==> config.mk <==
export PLATFORM = asap7
export DESIGN_NAME = signed_updown_bounded_counter
export DESIGN_NICKNAME = d
export VERILOG_FILES = /design/src/rtl/signed_updown_bounded_counter.sv
export SDC_FILE = /design/constraint.sdc
export NUM_CORES = 1
export LEC_CHECK = 0
export CAP_MARGIN = 40
export CORE_AREA = 2 2 6.1 6.3
export CORNER = WC
export DETAILED_ROUTE_END_ITERATION = 8
export DIE_AREA = 0 0 8.1 8.3
export DONT_BUFFER_PORTS = 1
export PLACE_DENSITY = 0.7
export SLEW_MARGIN = 25
export SYNTH_ARGS = -nofsm -noshare
export SYNTH_HDL_FRONTEND = slang
export SYNTH_SLANG_ARGS = --single-unit
==> constraint.sdc <==
# times in ps, capacitances in fF
create_clock -name C -period 410 [get_ports C]
set_input_delay 20.5 -clock C [delete_from_list [all_inputs] [get_ports C]]
set_output_delay 20.5 -clock C [all_outputs]
set_load 2 [all_outputs]
==> src/rtl/signed_updown_bounded_counter.sv <==
// Signed up/down counter with programmable step, synchronous load and
// compile-time bounds; wraps or saturates at a bound under run-time control.
module signed_updown_bounded_counter #(
  parameter int WIDTH = 4,
  parameter int SW    = 2,
  parameter int CMIN  = -8,
  parameter int CMAX  = 7
) (
  input  logic                    C,
  input  logic                    CLR,
  input  logic                    CE,
  input  logic                    UP,
  input  logic [SW-1:0]           STEP,
  input  logic                    SAT,
  input  logic                    LD,
  input  logic signed [WIDTH-1:0] D,
  input  logic                    FCLR,
  output logic signed [WIDTH-1:0] Q,
  output logic                    EVT,
  output logic                    OVF,
  output logic                    UDF
);

  // Extended width holds Q +/- STEP without intermediate overflow.
  localparam int EW = WIDTH + SW + 1;

  typedef logic signed [EW-1:0]    ext_t;
  typedef logic signed [WIDTH-1:0] cnt_t;

  localparam ext_t MIN_E = ext_t'(CMIN);
  localparam ext_t MAX_E = ext_t'(CMAX);
  localparam ext_t RNG_E = ext_t'(CMAX - CMIN + 1);
  localparam cnt_t RST_Q = cnt_t'(((CMIN <= 0) && (CMAX >= 0)) ? 0 : CMIN);

  cnt_t q_q, q_d;
  logic evt_q, evt_d;
  logic ovf_q, ovf_d;
  logic udf_q, udf_d;

  ext_t q_ext, step_ext, d_ext, n_ext;

  always_comb begin
    // NOTE: every output of this block gets a default first, so no path
    // through the if/else tree can leave a value unassigned and infer a latch.
    q_ext    = ext_t'(q_q);
    step_ext = ext_t'(STEP);
    d_ext    = ext_t'(D);
    n_ext    = UP ? (q_ext + step_ext) : (q_ext - step_ext);

    q_d   = q_q;
    evt_d = 1'b0;
    ovf_d = ovf_q & ~FCLR;
    udf_d = udf_q & ~FCLR;

    if (LD) begin
      if (d_ext > MAX_E)      q_d = cnt_t'(MAX_E);
      else if (d_ext < MIN_E) q_d = cnt_t'(MIN_E);
      else                    q_d = D;
    end else if (CE) begin
      if (n_ext > MAX_E) begin
        q_d   = SAT ? cnt_t'(MAX_E) : cnt_t'(n_ext - RNG_E);
        evt_d = 1'b1;
        ovf_d = 1'b1;
      end else if (n_ext < MIN_E) begin
        q_d   = SAT ? cnt_t'(MIN_E) : cnt_t'(n_ext + RNG_E);
        evt_d = 1'b1;
        udf_d = 1'b1;
      end else begin
        q_d = cnt_t'(n_ext);
      end
    end
  end

  // NOTE: sequential state uses non-blocking assignments so every flop
  // samples the pre-edge values regardless of statement order.
  always_ff @(posedge C or posedge CLR) begin
    if (CLR) begin
      q_q   <= RST_Q;
      evt_q <= 1'b0;
      ovf_q <= 1'b0;
      udf_q <= 1'b0;
    end else begin
      q_q   <= q_d;
      evt_q <= evt_d;
      ovf_q <= ovf_d;
      udf_q <= udf_d;
    end
  end

  assign Q   = q_q;
  assign EVT = evt_q;
  assign OVF = ovf_q;
  assign UDF = udf_q;

endmodule

**Word level (Yosys, flattened, before mapping)**

Cells that the tools add are included.

- $add $sub $neg: 4
- Order comparisons: 4
- Muxes and demuxes: 20
- Bitwise operators: 3
- Reductions and logical operators: 1

Operators with widths:

| kind | number |
|---|---|
| $mux 4 | 8 |
| $mux 1 | 11 |
| $gt 7x4->1 const B | 1 |
| $lt 7x4->1 const B | 1 |
| $mux 7 | 1 |
| $add 4x3->5 | 1 |
| $sub 4x3->5 | 1 |
| $add 4x1->4 const B | 1 |
| $gt 4x4->1 const B | 1 |
| $lt 4x4->1 const B | 1 |
| $sub 4x1->4 const B | 1 |
| $and 1x1->1 | 2 |
| $reduce_bool 2->1 | 1 |
| $not 1->1 | 1 |

- Register bits after elaboration: 7
- Input bits: 13
- Output and inout port bits: 7

**Logic depth before layout (Yosys ltp)**

- Depth in word-level cells: 8
- Gate-level depth with buffers: 9

**Worst setup path before layout**

No wires, ideal clock.

- Path type: register to register
- Start: reg q_q[0] (netlist: Q[0])
- End: reg q_q[3] (netlist: Q[3])
- Setup time: 13.0 ps
- Arrival: 404.4 ps
- Required time: 397.0 ps
- Setup slack: -7.4 ps
- Stages on the path, launching flop included: 8
- Clock period less this slack: 417.4 ps
- Cells stage by stage: DFFASRHQNx1 INVx1 AND2x2 MAJx2 OAI21x1 FAx1 OA211x2 AO221x1

- Word-level cells in the longest chain between the ends: 8

RTL lines:

| item | line | source |
|---|---|---|
| start: declaration | 35 | `cnt_t q_q, q_d;` |
| start signal: assignment | 83 | `q_q <= q_d;` |
| $sub 4x3->5 / $add 4x3->5 (equally long branches) | 48 | `n_ext = UP ? (q_ext + step_ext) : (q_ext - step_ext);` |
| $mux 7 (*) | 48 |  |
| $add 4x1->4 | 65 | `q_d = SAT ? cnt_t'(MIN_E) : cnt_t'(n_ext + RNG_E);` |
| $mux 4 | 65 |  |
| $mux 4 | 64 | `end else if (n_ext < MIN_E) begin` |
| $mux 4 (*) | 60 | `if (n_ext > MAX_E) begin` |
| $mux 4 (*) | 59 | `end else if (CE) begin` |
| $mux 4 (*) | 55 | `if (LD) begin` |

Every way passes the cells marked *; elsewhere a longest branch is shown, timed or not. The select of a mux whose other input is x is not followed.
A chain may end at the register's enable or synchronous reset.

**Worst setup path in the final report**

- Start: reg q_q[0] (netlist: Q[0])
- End: reg q_q[0] (netlist: Q[0])

The elaborated chain is that of the path after synthesis.

==> summary.md <==
The detail route stage leaves a number of antenna-violating nets equal to 0. For this design the total switching power over the nets is 0.01906 mW. For this design, the CTS-stage hold fixing added 10 buffers. The worst slack at placement is 24.96 ps, and the critical path's largest stage delay is 94 ps.

In this run, the combinational gates consume 46.5% of the power. Wires add up to 199 um. For the total of fill cells in the finished design, the log shows 85. The clock-pin transition on the worst setup and hold timing paths is 23 ps, and the number of clock sinks is 7. For this run, the total global-route usage over all layers was measured as 3.713%. The total area inside the core boundary comes to 16.18 um2. For the number of maximum-capacitance constraint violations, the log shows 0. The largest individual stage delay along the critical path comes from the cell DFFASRHQNx1.

The logs give 2 for the largest buffer count on any clock path and 163.2 um for the final HPWL from detailed placement. The count of cell types in the netlist was 30; the area of the die was 67.23 um2. The starting DRC count in detailed routing was 27; the growth of design area from synthesis to finish was 28.52%. The number of global-route vias before repair came out at 670. In this run the static leakage power is 101.1 nW. The floorplan has 15 rows. The tools report the total setup violations reported at the end of the flow as 0. The worst setup path is of the flip-flop to flip-flop kind. Counting flops and latches in the post-synthesis netlist gives 7. For this run, the detailed router's first-pass iteration total came to 4. Power per unit of standard cell area: 4619 nW/um2.

Capturing element type of the critical path: a flip-flop. The tools report the number of failing hold endpoints at the final stage as 0. The wire length on M3 is 96 um. The first global-routing pass estimated 307 um of wire.

After clock tree synthesis, the repair step resized 0 gates. Maximum clock frequency: 2573 MHz. Number of design rule violations left after detail routing: 0. The via count of the routed design was 730; the buffers inserted during post-CTS setup optimization was 0.

Cell internal power was estimated by the tool at 0.03363 mW. Combined buffer and inverter count along the critical path: 1. The area of the mapped netlist was 8.894 um2.

For this run, asynchronously set or reset flops after synthesis account for 100.0%. The clock buffer count from CTS is 3, and the switching share of power is 36.10%. The class of the worst hold path was primary input to flip-flop. After layout, the minimum clock period comes to 388.7 ps. The vertical die dimension came out at 8.300 um. Clock latency on the worst-skew pair, taken at its later pin, is 55 ps. Walking the worst path, the cells encountered are INVx2 -> AND2x2 -> FAx1 -> NOR2x1 -> AND4x1 -> OR3x2 -> OA222x2.

The required time of the critical path is 460 ps, and the worst-path maximum fanout is 3. The tools report the Yosys warning count as 1. Leading cell type in the layout, fill and taps excluded: BUFx2. In the routed layout, each cell is associated on average with a via count of 5.794.

The count of mapped cells out of synthesis is 70, and the arrival time of data at the critical path endpoint is 439 ps. The tools report the sequential fraction of the synthesis area as 29.84%. Routed signal wires occupy layers up through M5. After global routing the overflow that remains totals 0. The tools report the clock root buffer master as BUFx2. The run gives 25.3% as the clock power share. For the pin count of the biggest net entering global routing, the log shows 8.

TritonCTS built the clock tree. The worst clock skew on the final layout came out at 3.815 ps. In this run the critical register-to-register path is launched from Q[0]. Dominant delay contributor by cell family on the critical path: simple AND/OR/NAND/NOR gates. The max-slew violation count is 0.

During I/O placement, the number of pins put on the boundary was 20. Each instance of the synthesized netlist takes up on average 0.1271 um2. The final layout net count was 112; the number of buffers inserted by port buffering was 0. The transition time at the pin with the least slew margin is 88.25 ps. The worst pin sits at a relative slew slack of 72.42%.

Final period utilization: 94.80%. The H-tree level count is 1, and the floorplan die width is 8.100 um. The fraction of final layout cells with drive strength greater than 1 is 45.83%, and the antenna diode count is 0. After detailed routing, the average wire length per cell comes to 1.579 um. In the layout the commonest cells are BUFx2 (22), INVx1 (11), DFFASRHQNx1 (7), TIEHIx1 (7), NOR2x1 (6). The startpoint identified for the worst hold timing path is D[1].

In the post-route analysis, the smallest setup slack over all paths is 21.30 ps. The run gives 63 um as the wire length on M2. The tools report the peak supply drop as 1.353 mV.

For the final routed database, the setup TNS stands at 0 ps. The logs give 54.96% for the initial core utilization and 28.2% for the portion of total power attributed to sequential cells. The tools report the type of origin of the critical path as a flip-flop. The most used flip-flop cell after synthesis is DFFASRHQNx1. The run finished with clean final reports.

The weighted congestion at the end of routability-driven global placement came out at 0.5426. Setup repair after global routing left no endpoint under its margin. The tools report the launching instance or port of the critical path as Q[0]. Summed over all nets, wire length on M4 after detailed routing comes to 21 um.
## cell type report
class	instances	area, um2	share of cell area (%)
Inverter	14	0.6853	5.995
Tap cell	30	0.8748	7.653
Tie cell	7	0.3062	2.679
Timing Repair Buffer	18	1.312	11.48
Sequential cell	7	2.654	23.21
Clock buffer	4	0.2916	2.551
Multi-Input combinational cell	46	5.307	46.43
## cells by family (layout without fill, tap and decap cells)
family | count (synthesis) | in the layout | synth area share (%)
buffers and inverters | 16 | 36 | 10.00
XOR/XNOR | 2 | 2 | 3.607
flip-flops | 7 | 7 | 29.84
AO/OA/AOI/OAI | 14 | 14 | 19.84
AND/OR/NAND/NOR | 26 | 26 | 28.69
adder cells (fa/ha/maj) | 4 | 4 | 7.541
other | 1 | 7 | 0.4918
## registers in the layout, summed over array words and instances (netlist names)
name	flops
UDF	1
Q	4
EVT	1
OVF	1
## synth_stat cells, types with 2 or more instances
cell type / n / area, um2
FAx1: 2 / 0.4082
OR3x1: 2 / 0.1750
AND2x2: 4 / 0.3499
OA21x2: 2 / 0.2041
MAJx2: 2 / 0.2624
INVx3: 2 / 0.1458
INVx1: 12 / 0.5249
NAND2x1: 5 / 0.4374
AND4x1: 3 / 0.3062
NOR2x1: 6 / 0.5249
AO21x1: 4 / 0.3499
OA222x2: 2 / 0.3499
DFFASRHQNx1: 7 / 2.654
## metrics by stage
step                hold WS (ps)  total power [mW]  std cells  utilization [%]  area (um2)
global route               2.190           0.05487        126            70.63       11.43
detailed placement         21.02           0.03802        111            63.87       10.34
CTS                       0.2867           0.05270        125            70.18       11.36
floorplan                  15.01           0.03435         76                -       9.171
finish                     4.533           0.05279        126            70.63       11.43
global placement           20.60           0.03790        111            63.87       10.34
## final timing paths
kind / endpoint / slack [ps] / depth (start not counted)
worst max-delay path: Q[0] / 21 / 7
max in group asynchronous: Q[2] / 366 / 4
worst min register to register: UDF / 117 / 2
worst min-delay path: Q[1] / 5 / 2
min in group asynchronous: UDF / 23 / 4
worst max register to register: Q[0] / 21 / 7
## metal layers
metal,up-vias,track usage (%)
M5,0,2.302
M7,-,0
M1,273,-
M4,17,2.100
M6,0,0
M2,383,6.433
M3,57,7.428
## worst register-to-register path: stages, from the launching register on
cell	delay, ps
DFFASRHQNx1	94
INVx2	17
AND2x2	37
FAx1	47
NOR2x1	42
AND4x1	35
OR3x2	60
OA222x2	52
## power by group through the flow
| stage | clock [mW] | sequential, mW | combinational [mW] |
|---|---|---|---|
| after global routing | 0.0141 | 0.0150 | 0.0258 |
| after floorplan | 0 | 0.0155 | 0.0188 |
| final | 0.0134 | 0.0149 | 0.0246 |
| after CTS | 0.0133 | 0.0149 | 0.0245 |
| after detailed placement | 0 | 0.0151 | 0.0229 |
| after global placement | 0 | 0.0151 | 0.0228 |
Power figures use the tool's default switching activity.
